## src/rtl/flag_reg_stack.sv

```systemverilog
// flag_reg_stack: live CPU flag register with a save/restore stack for interrupt and
// call context.
//
// The live register is NFLAGS wide. Each bit can be updated or cleared on its own.
// Bits selected by STICKY_MASK are set-only: an update can set them but never clear
// them. The stack holds DEPTH entries. A lone push saves the pre-update flags, and a
// lone pop restores the most recently saved entry. Overflow and underflow attempts
// are recorded in sticky error bits.
//
// Ports:
//   clk       in   clock, all state changes on the rising edge
//   rst       in   synchronous active-high reset, overrides every other input
//   upd_en    in   [NFLAGS] per-bit update enable
//   upd_val   in   [NFLAGS] per-bit new value
//   clr_mask  in   [NFLAGS] per-bit clear request
//   push      in   save the live flags to the stack
//   pop       in   restore the live flags from the stack
//   err_clr   in   clear ovf_err and unf_err
//   flags     out  [NFLAGS] live flag register
//   depth     out  [DW] number of occupied stack entries
//   full      out  depth == DEPTH
//   empty     out  depth == 0
//   ovf_err   out  sticky: push attempted while full
//   unf_err   out  sticky: pop attempted while empty
//
// Every output comes from a flop, so no input reaches an output in the same cycle.

module flag_reg_stack #(
    parameter int unsigned          NFLAGS      = 13,
    parameter int unsigned          DEPTH       = 4,
    parameter logic [NFLAGS-1:0]    STICKY_MASK = '0,
    parameter logic [NFLAGS-1:0]    RESET_VAL   = '0,
    localparam int unsigned         DW          = $clog2(DEPTH + 1)
) (
    input  logic              clk,
    input  logic              rst,
    input  logic [NFLAGS-1:0] upd_en,
    input  logic [NFLAGS-1:0] upd_val,
    input  logic [NFLAGS-1:0] clr_mask,
    input  logic              push,
    input  logic              pop,
    input  logic              err_clr,
    output logic [NFLAGS-1:0] flags,
    output logic [DW-1:0]     depth,
    output logic              full,
    output logic              empty,
    output logic              ovf_err,
    output logic              unf_err
);

    // Stack index width. It is kept at least one bit wide so that DEPTH=1 still
    // elaborates.
    localparam int unsigned AW = (DEPTH > 1) ? $clog2(DEPTH) : 1;

    localparam logic [DW-1:0] DepthMax = DW'(DEPTH);
    localparam logic [DW-1:0] DepthOne = DW'(1);

    if (DEPTH < 1) begin : g_depth_check
        $error("flag_reg_stack: DEPTH must be at least 1");
    end

    // ------------------------------------------------------------------
    // State
    // ------------------------------------------------------------------
    logic [NFLAGS-1:0] flags_q, flags_d;
    logic [DW-1:0]     depth_q, depth_d;
    logic              full_q, full_d;
    logic              empty_q, empty_d;
    logic              ovf_q, ovf_d;
    logic              unf_q, unf_d;
    logic [NFLAGS-1:0] stack_q [DEPTH];
    logic [NFLAGS-1:0] stack_d [DEPTH];

    // ------------------------------------------------------------------
    // Per-bit update and clear
    // ------------------------------------------------------------------
    logic [NFLAGS-1:0] set_v;
    logic [NFLAGS-1:0] plain_n;
    logic [NFLAGS-1:0] sticky_n;
    logic [NFLAGS-1:0] upd_n;

    always_comb begin
        set_v    = upd_en & upd_val;
        // Non-sticky bits: the update selects the new value, then a clear always wins.
        plain_n  = (upd_en & upd_val) | (~upd_en & flags_q);
        plain_n  = plain_n & ~clr_mask;
        // Sticky bits: OR in the sets. A clear only takes effect when no set arrives
        // in the same cycle, so no event is lost.
        sticky_n = flags_q | set_v;
        sticky_n = sticky_n & ~(clr_mask & ~set_v);
        upd_n    = (STICKY_MASK & sticky_n) | (~STICKY_MASK & plain_n);
    end

    // ------------------------------------------------------------------
    // Stack control
    // ------------------------------------------------------------------
    // A push and a pop in the same cycle cancel each other. Neither touches the
    // stack, and neither flags an error.
    logic           lone_push;
    logic           lone_pop;
    logic           push_ok;
    logic           pop_ok;
    logic [AW-1:0]  push_idx;
    logic [AW-1:0]  pop_idx;
    logic [DW-1:0]  depth_m1;

    always_comb begin
        lone_push = push & ~pop;
        lone_pop  = pop & ~push;
        push_ok   = lone_push & ~full_q;
        pop_ok    = lone_pop & ~empty_q;
        depth_m1  = depth_q - DepthOne;
        push_idx  = AW'(depth_q);
        pop_idx   = AW'(depth_m1);
    end

    always_comb begin
        stack_d = stack_q;
        if (push_ok) begin
            stack_d[push_idx] = flags_q;
        end
    end

    // ------------------------------------------------------------------
    // Next state
    // ------------------------------------------------------------------
    always_comb begin
        flags_d = upd_n;
        depth_d = depth_q;

        if (push_ok) begin
            depth_d = depth_q + DepthOne;
        end else if (pop_ok) begin
            // The restore overrides any update or clear issued in the same cycle.
            flags_d = stack_q[pop_idx];
            depth_d = depth_m1;
        end

        full_d  = (depth_d == DepthMax);
        empty_d = (depth_d == '0);

        // A new error beats a same-cycle err_clr.
        ovf_d = ovf_q & ~err_clr;
        unf_d = unf_q & ~err_clr;
        if (lone_push && full_q) begin
            ovf_d = 1'b1;
        end
        if (lone_pop && empty_q) begin
            unf_d = 1'b1;
        end
    end

    always_ff @(posedge clk) begin
        if (rst) begin
            flags_q <= RESET_VAL;
            depth_q <= '0;
            full_q  <= 1'b0;
            empty_q <= 1'b1;
            ovf_q   <= 1'b0;
            unf_q   <= 1'b0;
        end else begin
            flags_q <= flags_d;
            depth_q <= depth_d;
            full_q  <= full_d;
            empty_q <= empty_d;
            ovf_q   <= ovf_d;
            unf_q   <= unf_d;
        end
    end

    // Stack contents are don't-care after reset, so the array has no reset. The
    // depth counter and the other state are cleared on reset, so no stale entry
    // can ever be read back.
    always_ff @(posedge clk) begin
        stack_q <= stack_d;
    end

    // ------------------------------------------------------------------
    // Outputs
    // ------------------------------------------------------------------
    assign flags   = flags_q;
    assign depth   = depth_q;
    assign full    = full_q;
    assign empty   = empty_q;
    assign ovf_err = ovf_q;
    assign unf_err = unf_q;

endmodule

```

## config.mk

```make
export PLATFORM = ihp-sg13g2
export DESIGN_NAME = flag_reg_stack
export DESIGN_NICKNAME = d
export VERILOG_FILES = /design/src/rtl/flag_reg_stack.sv
export SDC_FILE = /design/constraint.sdc
export NUM_CORES = 1
export LEC_CHECK = 0
export BUFFER_PORTS_ARGS = -buffer_cell sg13g2_buf_2
export CORE_MARGIN = 18
export CORE_UTILIZATION = 56
export CTS_CLUSTER_DIAMETER = 120
export CTS_CLUSTER_SIZE = 8
export DETAILED_ROUTE_END_ITERATION = 10
export PLACE_DENSITY = 0.92
export SKIP_LAST_GASP = 1
export SYNTH_ARGS = -nofsm -noshare
export SYNTH_HDL_FRONTEND = slang
export SYNTH_SLANG_ARGS = --single-unit
```

## constraint.sdc

```tcl
create_clock -name clk -period 1.15 [get_ports clk]
set_input_delay 0.115 -clock clk [delete_from_list [all_inputs] [get_ports clk]]
set_output_delay 0.115 -clock clk [all_outputs]
set_load 0.02 [all_outputs]
```

## ihp-sg13g2_excerpts/config.mk

```make
# Some lines of ihp-sg13g2/config.mk
# A value set with ?= is a default, which the design's own settings replace.
export DONT_USE_CELLS += \
sg13g2_lgcp_1 \
sg13g2_sighold \
sg13g2_slgcp_1 \
sg13g2_dfrbp_2
export IO_PLACER_V ?= Metal2
export IO_PLACER_H ?= Metal3
export CORE_MARGIN ?= 17.5
export PLACE_DENSITY ?= 0.65
export MIN_ROUTING_LAYER    ?= Metal2
export MAX_ROUTING_LAYER    ?= Metal5
```

## ihp-sg13g2_excerpts/tech.lef

```lef
# Some lines of ihp-sg13g2/lef/sg13g2_tech.lef
LAYER Metal1
  TYPE ROUTING ;
  DIRECTION HORIZONTAL ;
  PITCH 0.42 ;
  WIDTH 0.16 ;
END Metal1
LAYER Metal2
  TYPE ROUTING ;
  DIRECTION VERTICAL ;
  PITCH 0.48 ;
  WIDTH 0.20 ;
END Metal2
LAYER Metal3
  TYPE ROUTING ;
  DIRECTION HORIZONTAL ;
  PITCH 0.42 ;
  WIDTH 0.20 ;
END Metal3
LAYER Metal4
  TYPE ROUTING ;
  DIRECTION VERTICAL ;
  PITCH 0.48 ;
  WIDTH 0.20 ;
END Metal4
LAYER Metal5
  TYPE ROUTING ;
  DIRECTION HORIZONTAL ;
  PITCH 0.42 ;
  WIDTH 0.20 ;
END Metal5
# Some lines of ihp-sg13g2/lef/sg13g2_stdcell.lef
SITE CoreSite
  CLASS CORE ;
  SIZE 0.48 BY 3.78 ;
END CoreSite
```

## ihp-sg13g2_excerpts/setRC.tcl

```tcl
# Some lines of ihp-sg13g2/setRC.tcl
# kohm/um and pF/um, for estimates until the routed wires are extracted.
set_layer_rc -layer Metal2 -resistance 2.53519E-03 -capacitance 1.69121E-04
set_layer_rc -layer Metal3 -resistance 1.54329E-03 -capacitance 1.82832E-04
set_layer_rc -layer Metal4 -resistance 6.31424E-04 -capacitance 1.66454E-04
set_layer_rc -layer Metal5 -resistance 6.84051E-04 -capacitance 8.57431E-05
set_wire_rc -signal -resistance 2.07259E-03 -capacitance 1.73072E-04
set_wire_rc -clock -resistance 2.48603E-03 -capacitance 1.44812E-04
```

## ihp-sg13g2_excerpts/cells.lib

```liberty
/* An excerpt, not the whole library; the values are those that the flow read. Cells: for some kinds
   of gate, the type with the most instances after synthesis (run 1). It also covers part of the
   worst setup path after synthesis (run 1). Some of that path's arcs have their delay table, in
   full. Where several tables fit an arc's edges, the slowest sets its delay; tables that set no
   delay on this path are left out. Further tables are examples, with their first few index points
   only. Other cells, attributes and tables are omitted. */
/* ihp-sg13g2/lib/sg13g2_stdcell_typ_1p20V_25C.lib */
library (sg13g2_stdcell_typ_1p20V_25C) {
  delay_model : table_lookup;
  capacitive_load_unit (1,pf);
  leakage_power_unit : "1pW";
  time_unit : "1ns";
  voltage_unit : "1V";
  nom_temperature : 25;
  nom_voltage : 1.2;
  operating_conditions (sg13g2_stdcell_typ_1p20V_25C) {
    process : 1;
    temperature : 25;
    voltage : 1.2;
  }
  lu_table_template (TIMING_DELAY_7x7ds1) {
    variable_1 : input_net_transition;
    variable_2 : total_output_net_capacitance;
  }
  power_lut_template (passive_POWER_7x1ds1) {
    variable_1 : input_transition_time;
  }
  cell (sg13g2_a21oi_1) {
    area : 9.072;
    cell_leakage_power : 114.477;
    pin (Y) {
      direction : "output";
      function : "!((A1*A2)+B1)";
    }
    pin (A1) {
      direction : "input";
      capacitance : 0.00301392;
    }
    pin (A2) {
      direction : "input";
      capacitance : 0.00304949;
    }
    pin (B1) {
      direction : "input";
      capacitance : 0.00287829;
    }
  }
  cell (sg13g2_buf_2) {
    area : 9.072;
    cell_leakage_power : 181.545;
    pin (X) {
      direction : "output";
      function : "A";
      timing () {
        related_pin : "A";
        timing_sense : positive_unate;
        timing_type : combinational;
        cell_rise (TIMING_DELAY_7x7ds1) {
          index_1 ("0.0186, 0.0966, 0.174, 0.3294, 0.6408, 1.263, 2.5074");
          index_2 ("0.001, 0.0468, 0.078, 0.1296, 0.216, 0.36, 0.6");
          values ( \
            "0.0560683, 0.126202, 0.169967, 0.241918, 0.362315, 0.562233, 0.895548", \
            "0.0935084, 0.164723, 0.20844, 0.280341, 0.400506, 0.601202, 0.934418", \
            "0.117733, 0.190429, 0.234213, 0.306203, 0.42641, 0.626761, 0.960431", \
            "0.152792, 0.229717, 0.272788, 0.344359, 0.46425, 0.664215, 0.997503", \
            "0.200937, 0.287749, 0.330368, 0.401223, 0.520785, 0.719891, 1.05289", \
            "0.26609, 0.368462, 0.411913, 0.48229, 0.601108, 0.800279, 1.13212", \
            "0.354724, 0.48041, 0.528316, 0.600564, 0.719995, 0.917843, 1.24889" \
          );
        }
      }
    }
    pin (A) {
      direction : "input";
      capacitance : 0.00261926;
    }
  }
  cell (sg13g2_dfrbpq_1) {
    area : 48.9888;
    cell_leakage_power : 510.516;
    pin (Q) {
      direction : "output";
      function : "IQ";
      timing () {
        related_pin : "CLK";
        timing_sense : non_unate;
        timing_type : rising_edge;
        cell_rise (TIMING_DELAY_7x7ds1) {
          index_1 ("0.0186, 0.0966, 0.174, 0.3294, 0.6408, 1.263, 2.5074");
          index_2 ("0.001, 0.0234, 0.039, 0.0648, 0.108, 0.18, 0.3");
          values ( \
            "0.156312, 0.221556, 0.264872, 0.336742, 0.456284, 0.655461, 0.98727", \
            "0.193883, 0.259702, 0.303134, 0.374646, 0.494267, 0.693571, 1.02603", \
            "0.219552, 0.28525, 0.328671, 0.400172, 0.519756, 0.718981, 1.05283", \
            "0.258003, 0.323679, 0.367198, 0.438686, 0.558207, 0.75734, 1.0894", \
            "0.313349, 0.378983, 0.422406, 0.494019, 0.613563, 0.812697, 1.14462", \
            "0.389671, 0.455303, 0.498808, 0.570266, 0.689911, 0.889149, 1.22102", \
            "0.492522, 0.55849, 0.601935, 0.673454, 0.793027, 0.992345, 1.32417" \
          );
        }
      }
    }
    pin (CLK) {
      direction : "input";
      capacitance : 0.00276968;
      internal_power () {
        rise_power (passive_POWER_7x1ds1) {
          index_1 ("0.0186, 0.0966");
          values ( \
            "0.0110468, 0.0106605" \
          );
        }
      }
    }
    pin (D) {
      direction : "input";
      capacitance : 0.00141962;
    }
    pin (RESET_B) {
      direction : "input";
      capacitance : 0.00508666;
    }
    ff (IQ,IQN) {
      clear : "RESET_B'";
      clocked_on : "CLK";
      next_state : "D";
    }
  }
  cell (sg13g2_mux2_1) {
    area : 18.144;
    cell_leakage_power : 246.339;
    pin (X) {
      direction : "output";
      function : "(!S*A0)+(S*A1)";
    }
    pin (A0) {
      direction : "input";
      capacitance : 0.00278055;
    }
    pin (A1) {
      direction : "input";
      capacitance : 0.00288461;
    }
    pin (S) {
      direction : "input";
      capacitance : 0.00505031;
    }
  }
  cell (sg13g2_mux4_1) {
    area : 38.1024;
    pin (X) {
      direction : "output";
      function : "(A0*(!S0*!S1))+(A1*(S0*!S1))+(A2*(!S0*S1))+(A3*(S0*S1))";
      timing () {
        related_pin : "S0";
        timing_sense : negative_unate;
        timing_type : combinational;
        when : "(A2 * !A3 * S1)";
        cell_fall (TIMING_DELAY_7x7ds1) {
          index_1 ("0.0186, 0.0966, 0.174, 0.3294, 0.6408, 1.263, 2.5074");
          index_2 ("0.001, 0.0234, 0.039, 0.0648, 0.108, 0.18, 0.3");
          values ( \
            "0.194835, 0.275779, 0.316005, 0.376246, 0.473544, 0.633285, 0.898353", \
            "0.234428, 0.315231, 0.355565, 0.416041, 0.513167, 0.672991, 0.938279", \
            "0.259685, 0.3404, 0.380296, 0.440952, 0.538142, 0.697789, 0.963171", \
            "0.296848, 0.377372, 0.417106, 0.477745, 0.574825, 0.734406, 0.999884", \
            "0.352369, 0.433161, 0.472763, 0.533236, 0.630368, 0.789764, 1.05485", \
            "0.432988, 0.514317, 0.554269, 0.61458, 0.711835, 0.871289, 1.13639", \
            "0.545097, 0.628162, 0.66899, 0.729649, 0.827378, 0.987331, 1.25271" \
          );
        }
      }
    }
    pin (A0) {
      direction : "input";
      capacitance : 0.0027824;
    }
    pin (A1) {
      direction : "input";
      capacitance : 0.00275974;
    }
    pin (A2) {
      direction : "input";
      capacitance : 0.00278105;
    }
    pin (A3) {
      direction : "input";
      capacitance : 0.00284281;
    }
    pin (S0) {
      direction : "input";
      capacitance : 0.00824878;
    }
    pin (S1) {
      direction : "input";
      capacitance : 0.00501805;
    }
  }
  cell (sg13g2_nor2b_1) {
    area : 9.072;
    cell_leakage_power : 130.258;
    pin (Y) {
      direction : "output";
      function : "!(A+!B_N)";
    }
    pin (A) {
      direction : "input";
      capacitance : 0.00292348;
    }
    pin (B_N) {
      direction : "input";
      capacitance : 0.00226593;
    }
  }
}
```

== Word level (Yosys, flattened, before mapping) ==
Cells that the tools add are included.
Cells by class
  add/subtract/negate cells: 2
  $lt $le $gt $ge: 3
  equal/unequal tests: 1
  mux-type cells: 12
  bitwise gates (word level): 19
  reduce and logical (&&, ||, !) cells: 4
Operators by type and width (number)
  13-bit two-way mux: 5
  52-bit bitwise mux: 1
  13-bit bitwise AND: 3
  13-bit binary-select mux with 2-bit select: 1
  13-bit demux with 2-bit select: 1
  13-bit inverter: 2
  13-bit bitwise OR: 1
  1-bit bitwise AND: 6
  3-bit greater-or-equal comparator, second input constant: 2
  3-bit two-way mux: 2
  2-bit inverter with 3-bit output: 2
  1-bit inverter: 5
  3-bit by 1-bit adder with 3-bit output, second input constant: 1
  3-bit == test, second input constant: 1
  1-bit logical AND: 3
  3-bit logical NOT: 1
  3-bit by 1-bit less-than comparator with 1-bit output, second input constant: 1
  3-bit by 1-bit subtractor with 3-bit output, second input constant: 1
  1-bit two-way mux: 2
Word-level totals
  bits in registers: 72
  input bits: 44

== Longest topological paths before layout ==
Gate-level depths: netlist (run 1).
  word-level depth: 7
  gate-level depth with buffers: 5
  depth with buffers taken out: 4

== Least setup slack after synthesis (run 1) ==
OpenSTA, ideal clock, no wires.
  kind: register to register
  start point: register depth_q[0], in the netlist depth[0]
  end point: register flags_q[10], in the netlist flags[10]
  data arrival time: 0.981 ns
  setup slack: 0.051 ns
  stages on the path, launching flop included: 5
  buffers on the path: 2
  cells stage by stage: dfrbpq_1 buf_4 buf_2 mux4_1 a21o_1
On the way
  word-level cells in the longest chain between the ends: 7
Ends and longest elaborated chain
  from (decl): RTL line 66  | logic [DW-1:0] depth_q, depth_d;
  from (signal assigned): RTL line 163  | depth_q <= depth_d;
  3-bit by 1-bit subtractor with 3-bit output: RTL line 112  | depth_m1 = depth_q - DepthOne;
  2-bit inverter with 3-bit output (not written as such): RTL line 135  | flags_d = stack_q[pop_idx];
  13-bit binary-select mux with 2-bit select: RTL line 135
  13-bit two-way mux (not written as such) (2 in a row): RTL line 135
  13-bit two-way mux: RTL line 133  | end else if (pop_ok) begin
  13-bit two-way mux: RTL line 131  | if (push_ok) begin
  to (signal assigned): RTL line 162  | flags_q <= flags_d;
  to (decl): RTL line 65  | logic [NFLAGS-1:0] flags_q, flags_d;
Every way passes these cells. The select of a mux whose other input is x is not followed.
A chain may end at the register's enable or synchronous reset.

== Worst setup path after layout (run 1) ==
  start point: register full_q, in the netlist full
  end point: register stack_q[30] in the netlist's numbering
On the way
  word-level cells in the longest chain between the ends: 2
Ends and longest elaborated chain
  from (decl): RTL line 67  | logic full_q, full_d;
  from (signal assigned): RTL line 164  | full_q <= full_d;
  1-bit inverter: RTL line 110  | push_ok = lone_push & ~full_q;
  1-bit bitwise AND: RTL line 110
  to (signal assigned): RTL line 175  | stack_q <= stack_d;
  to (decl): RTL line 71  | logic [NFLAGS-1:0] stack_q [DEPTH];
Every way passes these cells.

== The excerpt's cells in the synthesized netlist (run 1) ==
Cells by type
  dfrbpq_1: number 72, area of all instances 3527.2 um2
  mux2_1: number 49, area of all instances 889.1 um2
  a21oi_1: number 18, area of all instances 163.3 um2
  nor2b_1: number 15, area of all instances 136.1 um2
  mux4_1: number 13, area of all instances 495.3 um2
  buf_2: number 5, area of all instances 45.4 um2
  other types (21): number 72, area of all instances 794.6 um2
  total: number 244, area of all instances 6050.9 um2

== Worst setup path after synthesis (run 1), arc by arc ==
OpenSTA, ideal clock, no wires.
Start of the path
  kind: register to register
  clock arrival at the launching flip-flop: 0.0000 ns
Arc by arc
  dfrbpq_1: arc CLK->Q, edge in and out rise->rise, input transition 0.0000 ns, fanout 4, output load 0.0299 pF, cell delay 0.2305 ns
  buf_4: arc A->X, edge in and out rise->rise, input transition 0.1291 ns, fanout 10, output load 0.0658 pF, cell delay 0.1794 ns
  buf_2: arc A->X, edge in and out rise->rise, input transition 0.0830 ns, fanout 10, output load 0.0756 pF, cell delay 0.1983 ns
  mux4_1: arc S0->X, edge in and out rise->fall, input transition 0.1624 ns, fanout 1, output load 0.0028 pF, cell delay 0.2622 ns
  a21o_1: arc A2->X, edge in and out fall->fall, input transition 0.0393 ns, fanout 1, output load 0.0014 pF, cell delay 0.1101 ns
End of the path
  data arrival time: 0.9806 ns
  required time: 1.0311 ns
  setup slack: 0.0506 ns

==> results of run 1 <==
-- area by class of cell --
cell class / instances / area [µm²] / share of cell area, %
Timing Repair Buffer: 104 / 1043 / 13.23
Multi-Input combinational cell: 153 / 2337 / 29.63
Clock inverter: 8 / 43.55 / 0.5521
Sequential cell: 72 / 3527 / 44.72
Tie cell: 72 / 522.5 / 6.625
Clock buffer: 17 / 391.9 / 4.969
Inverter: 4 / 21.77 / 0.2761
-- metrics by stage --
| step | worst slack (ns) | cell area, µm² | utilization [%] | TNS [ns] |
|---|---|---|---|---|
| after detailed placement | -0.002564 | 7176 | 67.82 | -0.002564 |
| after CTS | 0.01170 | 7847 | 74.16 | 0 |
| final | 0.07178 | 7887 | 74.54 | 0 |
| after global routing | 0.003094 | 7887 | 74.54 | 0 |
| after floorplan | 0.05057 | 6566 | - | 0 |
| after global placement | 0.05632 | 7176 | 67.82 | 0 |
-- routing by layer --
metal,routed length [µm],GRT usage (%),part of all wire (%),vias up
Metal5,0,0,0,-
Metal4,120,0,1.1,0
Metal2,6175,21.34,55,1065
Metal3,4982,12.94,44,28
Metal1,-,-,-,1270
-- repair_timing --
action	4_1_cts	5_1_grt
setup buffers	0	3
resized for setup	2	3
endpoints found under the hold margin	16	0
pin swaps	0	2
setup endpoints to repair	2	24
hold buffers	14	0
-- Yosys cell counts, types with 4 or more instances --
cell      count
inv_1         4
mux2_1       49
a21o_1       15
mux4_1       13
nand3_1       4
buf_2         5
a21oi_1      18
nor2b_1      15
nor3_1       15
dfrbpq_1     72
buf_1         4
-- cell usage in the layout (no fill, tap or decap) --
| cell | n |
|---|---|
| nor2_2 | 2 |
| nor2_1 | 3 |
| buf_2 | 71 |
| xnor2_1 | 1 |
| inv_1 | 12 |
| mux2_2 | 3 |
| buf_4 | 1 |
| and4_1 | 1 |
| nand2_1 | 2 |
| a21o_1 | 15 |
| a21oi_1 | 18 |
| nor2b_1 | 15 |
| buf_1 | 17 |
| nand3_1 | 4 |
| buf_8 | 18 |
| dfrbpq_1 | 72 |
| mux4_1 | 13 |
| mux2_1 | 49 |
| a22oi_1 | 3 |
| o21ai_1 | 2 |
| nor3_2 | 2 |
| and3_1 | 1 |
| nand2b_1 | 1 |
| dlygate4sd3_1 | 14 |
| tiehi | 72 |
| nand4_1 | 3 |
| or4_1 | 1 |
| nor3_1 | 14 |
-- final timing paths --
path               startpoint  slack (ns)     endpoint  depth (start not counted)
hold / removal        err_clr        0.03      unf_err                          4
setup reg to reg         full        0.07  stack_q[30]                          5
hold reg to reg   stack_q[45]        0.32  stack_q[45]                          1
setup / recovery         full        0.07  stack_q[30]                          5
-- state kept, by name, summed over array words and instances, names as in the netlist --
register / flops
empty: 1
depth: 3
unf_err: 1
stack_q: 52
flags: 13
full: 1
ovf_err: 1
-- power by group through the flow --
| stage | Sequential [µW] | Combinational [µW] | Clock, µW |
|---|---|---|---|
| global route | 3710 | 594 | 1870 |
| detailed placement | 3730 | 508 | 0 |
| floorplan | 3710 | 367 | 0 |
| CTS | 3690 | 540 | 1760 |
| finish | 3690 | 554 | 1730 |
| global placement | 3720 | 494 | 0 |
-- kinds of logic after synthesis --
| kind of cell | count (synthesis) | share of synthesized area, % |
|---|---|---|
| xor gates and xnor gates | 1 | 0.2399 |
| and+or+nand+nor | 49 | 7.706 |
| other | 1 | 0.1199 |
| DFF | 72 | 58.29 |
| AOI/OAI and AO/OA | 38 | 6.685 |
| muxes | 65 | 23.87 |
| buffers and inverters | 18 | 3.089 |
-- critical path, cell delays in order, from the launching register on --
cell and delay, ns:
dfrbpq_1 0.20, nor2_2 0.14, nand3_1 0.15, nor2_2 0.12, buf_1 0.15, mux2_2 0.20
==> reports/results.tsv, run 1 <==
stage	metric	value	unit
floorplanning	core area	10580	µm²
outcome	violated checks	max-fanout violations	
grt	global-route wire length before repair	17610	µm
timing	final setup skew	0.003883	ns
pwr	PD cells	758.4	nW/µm²
pwr	Leak	0.2259	µW
worst_setup_path	Req. time, crit path	1.37	ns
timing	final setup fails	0	
cts	CTS tree	done	
place	Port Buffers	63	
outcome	status	finished with violations	
yosys	Syn Inst Count	244	
run	maxcap violations	0	
layout	final cell count without fillers	430	
cts	Worst-path clk slew	0.03	ns
detailed_routing	detailed-route via count	2363	
floorplanning	area of the die	19590	µm²
pwr	net load switching power	958.3	µW
timing	Final Cycle Share	93.76	%
worst_setup_path	CP arrival	1.29	ns
grt	initial antenna violation count	0	
floorplanning	width of the die	140.0	µm
yosys	Yosys top cell by area	dfrbpq_1	
pwr	VDD IR-drop max	4286	µV
detailed_routing	WL final	11280	µm
yosys	sequential area share after synthesis	58.29	%
timing	Slew headroom	91.05	%
pwr	Switching Share	16.02	%
min_path	worst min-delay path class	in -> reg	
detailed_routing	vias per cell	5.495	
detailed_routing	detailed-route DRC error count	0	
pwr	internal power	5023	µW
grt	total congestion overflow	0	
timing	Final Hold Viols	0	
yosys	post-synth top area share	58.29	%
pwr	Final Total Pwr	5982	µW
grt	largest net degree at the start of global routing	17	
yosys	Synth area leaders	dfrbpq_1, mux2_1, mux4_1	
worst_setup_path	Setup CP Type	reg -> reg	
timing	max-fanout violation count	1	
floorplanning	Die Height	140.0	µm
detailed_routing	DRT iter0 DRCs	83	
timing	Slew @ Worst Pin	0.2244	ns
floorplanning	# IOs	64	
yosys	Yosys cell types	27	
worst_setup_path	CP endpoint kind	register	
yosys	ys flop type	dfrbpq_1	
pwr	Clock power frac	29.0	%
detailed_routing	Pre-antenna DRT Iters	5	
cts	total CTS buffers	17	
place	placed insts	388	
grt	vias in the first global route	2608	
floorplanning	# Taps	0	
pwr	Combinational Power Share	9.3	%
timing	f_max	927.5	MHz
detailed_routing	antenna-violating nets left	0	
floorplanning	initial core utilization	57.18	%
worst_setup_path	CP max FO	7	
floorplanning	standard-cell rows	27	
place	global placement routability congestion	0.5285	
yosys	Post-Syn Area	6051	µm²
timing	unrepaired setup endpoints after global routing	no	
worst_setup_path	Worst setup SP type	register	
cts	CTS max path bufs	2	
timing	min Tclk post-route	1.078	ns
layout	fraction of layout cells with a size suffix above 1	22.56	%
detailed_routing	Avg WL per Cell	26.23	µm
cts	CTS root buf	buf_4	
timing	Fin Hold WS	0.02700	ns
pwr	Sequential Power Share	61.8	%
grt	total track usage	8.317	%
layout	fillers	424	
layout	Final nets	468	
yosys	syn avg cell area	24.80	µm²
timing	fin. max-slew vios	0	
place	HPWL after detailed placement	8407	µm
cts	number of H-tree levels	4	
yosys	synth warn	1	
layout	n_diodes	0	
cts	Sink Count	72	
cts	worst-skew pair later-pin latency	0.33	ns
yosys	Seq cells post-synth	72	
layout	Area Overhead vs Synth	30.34	%
No activity file was read; power rests on OpenSTA's default activity.
==> run 2, diff against run 1 <==
--- a/config.mk
+++ b/config.mk
@@ -12,5 +12,5 @@
 export CTS_CLUSTER_SIZE = 8
 export DETAILED_ROUTE_END_ITERATION = 10
-export PLACE_DENSITY = 0.92
+export PLACE_DENSITY = 0.82
 export SKIP_LAST_GASP = 1
 export SYNTH_ARGS = -nofsm -noshare
==> constraint.sdc (replaced) <==
create_clock -name clk -period 1.15 [get_ports clk]
set_input_delay 0.1725 -clock clk [delete_from_list [all_inputs] [get_ports clk]]
set_output_delay 0.1725 -clock clk [all_outputs]
set_load 0.02 [all_outputs]
==> reports/results.tsv, run 2 (synthesized netlist as in run 1, its figures left out) <==
stage	metric	value	unit
outcome	status	finished with violations	
outcome	violated checks	max-fanout violations	
timing	Final Cycle Share	93.46	%
timing	final setup skew	0.001682	ns
floorplanning	Die Height	140.0	µm
detailed_routing	DRT iter0 DRCs	96	
place	Port Buffers	63	
layout	most frequent cells in the layout	dfrbpq_1, tiehi, buf_2	
layout	FF/Latch Area	3527	µm²
grt	initial antenna violation count	0	
pwr	Leak	0.2313	µW
pwr	VDD IR-drop max	8783	µV
min_path	worst min-delay path class	in -> reg	
floorplanning	initial core utilization	57.18	%
timing	f_max	930.4	MHz
worst_setup_path	Worst setup SP type	register	
cts	CTS max path bufs	2	
place	HPWL after detailed placement	8144	µm
timing	Final Hold Viols	0	
detailed_routing	WL final	10500	µm
floorplanning	# IOs	64	
worst_setup_path	setup slack, reg-to-reg	0.08	ns
detailed_routing	Pre-antenna DRT Iters	4	
timing	Fin Hold WS	0.03126	ns
floorplanning	core area	10580	µm²
timing	unrepaired setup endpoints after global routing	yes	
cts	Sink Count	72	
detailed_routing	detailed-route via count	2281	
floorplanning	width of the die	140.0	µm
detailed_routing	antenna-violating nets left	0	
layout	fraction of layout cells with a size suffix above 1	23.24	%
grt	largest net degree at the start of global routing	17	
timing	Slew @ Worst Pin	0.2443	ns
worst_setup_path	Setup CP Type	reg -> out	
worst_setup_path	CP arrival	0.90	ns
cts	worst-skew pair later-pin latency	0.33	ns
layout	fillers	468	
timing	fin. max-slew vios	0	
detailed_routing	vias per cell	5.523	
detailed_routing	detailed-route DRC error count	0	
pwr	Final Total Pwr	5947	µW
cts	number of H-tree levels	4	
layout	n_diodes	0	
cts	total CTS buffers	17	
run	maxcap violations	0	
worst_setup_path	slowest CP cell	dfrbpq_1	
layout	multi-input logic area	2330	µm²
timing	min Tclk post-route	1.075	ns
grt	total congestion overflow	0	
place	placed cell area	7180	µm²
place	global placement routability congestion	0.5348	
worst_setup_path	CP endpoint kind	output port	
worst_setup_path	Critical Path, Cell by Cell	buf_4 > buf_2	
layout	Area Overhead vs Synth	26.60	%
pwr	PD cells	776.3	nW/µm²
grt	total track usage	7.707	%
layout	Final nets	451	
grt	global-route wire length before repair	16470	µm
layout	Top reg by flops	stack_q	
worst_setup_path	CP max FO	8	
floorplanning	# Taps	0	
timing	max-fanout violation count	1	
detailed_routing	Avg WL per Cell	25.43	µm
layout	number of flip-flops under the largest register name	52	
grt	vias in the first global route	2475	
timing	final setup fails	0	
cts	CTS root buf	buf_4	
layout	final instance area	7660	µm²
floorplanning	area of the die	19590	µm²
cts	CTS tree	done	
worst_setup_path	Req. time, crit path	0.98	ns
timing	Slew headroom	90.26	%
cts	Worst-path clk slew	0.03	ns
floorplanning	standard-cell rows	27	
worst_setup_path	slowest stage delay, CP	0.27	ns
## run 2: changes by cell type in the layout (fill, tap and decap cells not counted)
| cell | before | now |
|---|---|---|
| dlygate4sd3_1 | 14 | 1 |
| nor3_1 | 14 | 15 |
| buf_1 | 17 | 13 |
| buf_4 | 1 | 5 |
| buf_2 | 71 | 67 |
| nor3_2 | 2 | 1 |
## run 2: layer usage
metal,vias up,global-route usage (%),routed length [µm]
Metal5,-,0,0
Metal4,0,0,107
Metal2,1026,19.65,5639
Metal1,1231,-,-
Metal3,24,12.09,4754
## run 2: timing repair
| item | CTS | global route |
|---|---|---|
| endpoints found under the setup margin | 0 | 13 |
| setup buffers | 0 | 1 |
| hold endpoints to repair | 2 | 0 |
| hold buffers | 1 | 0 |
| resized for setup | 0 | 4 |
## run 2: final timing paths
path,from,end,cells after the start
max,depth[0],depth[0],2
min,clr_mask[4],flags[4],3
max reg2reg,full,stack_q[6],4
min reg2reg,stack_q[42],stack_q[42],1
## run 2: report_power, final
group	total [µW]	internal, µW	switching [µW]
clock network	1730	1070	667
logic	520	317	204
registers	3690	3620	76.5
total	5950	5000	947
## run 2: per-stage QoR
stage	TNS (ns)	util (%)	setup WS, ns	instances
4_1_cts	0	72.12	0.03851	412
5_1_grt	-0.005385	72.39	-0.003796	413
3_5_place_dp	0	67.85	0.01657	386
2_1_floorplan	0	-	0.05057	315
3_3_place_gp	0	67.85	0.07073	386
6_report	0	72.39	0.07523	413
## run 2: worst max-delay path, delay by kind of cell, from the launching register on
family / cells / cell delay (ns)
buffers and inverters: 2 / 0.30
flip-flops: 1 / 0.27
## run 2: final cells by class
cell class | instances | share of cell area (%)
flip-flops and latches | 72 | 46.04
multi-input cells | 153 | 30.41
repair buffers | 87 | 10.75
tie cells | 72 | 6.821
clock buffers | 17 | 5.116
clock inverters | 8 | 0.5685
inverters | 4 | 0.2842
==> run 3, diff against run 2 <==
- CORE_MARGIN: 18 -> 20
==> reports/results.tsv, run 3 (synthesized netlist as in run 1, its figures left out) <==
stage	metric	value	unit
grt	largest net degree at the start of global routing	17	
layout	final cell count without fillers	410	
cts	CTS root buf	buf_4	
timing	f_max	933.6	MHz
detailed_routing	DRT iter0 DRCs	97	
detailed_routing	antenna-violating nets left	0	
grt	total track usage	7.326	%
layout	n_diodes	0	
cts	number of H-tree levels	4	
cts	CTS tree	done	
timing	Slew headroom	89.56	%
worst_setup_path	CP arrival	0.90	ns
worst_setup_path	CP max FO	8	
timing	final setup fails	0	
cts	post-cts sizing count	0	
floorplanning	width of the die	144.0	µm
detailed_routing	detailed-route via count	2206	
cts	Worst-path clk slew	0.03	ns
timing	unrepaired setup endpoints after global routing	no	
place	placed insts	385	
layout	most frequent cells in the layout	dfrbpq_1, tiehi, buf_2	
floorplanning	standard-cell rows	26	
layout	Top reg by flops	stack_q	
timing	setup TNS	0	ns
detailed_routing	detailed-route DRC error count	0	
detailed_routing	Pre-antenna DRT Iters	4	
floorplanning	# IOs	64	
floorplanning	# Taps	0	
layout	fillers	414	
timing	Slew @ Worst Pin	0.2618	ns
layout	number of flip-flops under the largest register name	52	
floorplanning	Die Height	144.0	µm
place	Port Buffers	63	
grt	initial antenna violation count	0	
timing	Final Cycle Share	93.14	%
timing	Final Hold Viols	0	
timing	min Tclk post-route	1.071	ns
cts	worst-skew pair later-pin latency	0.33	ns
worst_setup_path	Worst setup SP type	register	
pwr	Leak	0.2122	µW
timing	fin. max-slew vios	0	
layout	Area Overhead vs Synth	25.79	%
place	global placement routability congestion	0.4976	
place	HPWL after detailed placement	8151	µm
pwr	PD cells	780.6	nW/µm²
cts	Post-CTS Setup Repair Bufs	0	
worst_setup_path	critical path launch point	depth[0]	
grt	global-route wire length before repair	16230	µm
layout	Final nets	448	
min_path	worst min-delay path class	in -> reg	
detailed_routing	WL final	10460	µm
grt	total congestion overflow	0	
timing	max-fanout violation count	1	
cts	CTS max path bufs	2	
pwr	VDD IR-drop max	5901	µV
detailed_routing	Avg WL per Cell	25.50	µm
cts	Sink Count	72	
cts	total CTS buffers	17	
outcome	violated checks	max-fanout violations	
worst_setup_path	worst r2r src	full	
run	maxcap violations	0	
worst_setup_path	Setup CP Type	reg -> out	
floorplanning	initial core utilization	59.38	%
floorplanning	area of the die	20720	µm²
layout	fraction of layout cells with a size suffix above 1	22.93	%
worst_setup_path	CP endpoint kind	output port	
worst_setup_path	Req. time, crit path	0.98	ns
cts	Hold Buf Count CTS	0	
outcome	status	finished with violations	
detailed_routing	vias per cell	5.380	
timing	final setup skew	0.002604	ns
grt	vias in the first global route	2423	
floorplanning	core area	10190	µm²
min_path	HP Start	clr_mask[1]	
-- run 3: cell count changes in the layout (fill, tap and decap cells not counted) --
cell / change
buf_8: -1
buf_2: -1
dlygate4sd3_1: -1
-- run 3: final timing paths --
| path | endpoint | slack [ns] | depth (start not counted) |
|---|---|---|---|
| hold / removal | flags[1] | 0.02 | 3 |
| setup / recovery | depth[0] | 0.08 | 2 |
| setup reg to reg | stack_q[29] | 0.11 | 5 |
| hold reg to reg | stack_q[6] | 0.32 | 1 |
-- run 3: cell type report --
cell class	instances	area [µm²]	area share [%]
clock buffer	17	391.9	5.149
inverter	4	21.77	0.2861
tie	72	522.5	6.865
clock inverter	8	43.55	0.5721
timing repair buffer	84	774.7	10.18
sequential	72	3527	46.34
multi-input combinational	153	2330	30.61
-- run 3: critical path, stage by stage, from the launching register on --
cell and delay, ns:
dfrbpq_1 0.24, buf_4 0.20, buf_2 0.13
-- run 3: report_power, final --
| part | total, µW | internal, µW | switching, µW |
|---|---|---|---|
| registers | 3690 | 3610 | 71.1 |
| logic | 518 | 311 | 207 |
| clock network | 1740 | 1070 | 669 |
| total | 5940 | 4990 | 948 |
-- run 3: layer usage --
metal | vias to the layer above | share of wire (%) | track usage (%) | wire length (µm)
Metal1 | 1226 | - | - | -
Metal2 | 950 | 56 | 18.72 | 5899
Metal3 | 30 | 42 | 11.43 | 4439
Metal4 | 0 | 1.1 | 0 | 117
Metal5 | - | 0 | 0 | 0
-- run 3: stage by stage --
step                      worst slack, ns  hold WS (ns)  power (µW)  utilization, %  instance area [µm²]
after floorplan                   0.05057        0.2985        4078               -                 6566
after global placement            0.06371        0.3082        4219           70.32                 7165
after detailed placement          0.05491        0.3093        4231           70.32                 7165
after CTS                        0.002135       0.01379        5970           74.59                 7601
after global routing              0.01061     0.0008951        6123           74.70                 7611
final                             0.07889       0.02470        5942           74.70                 7611
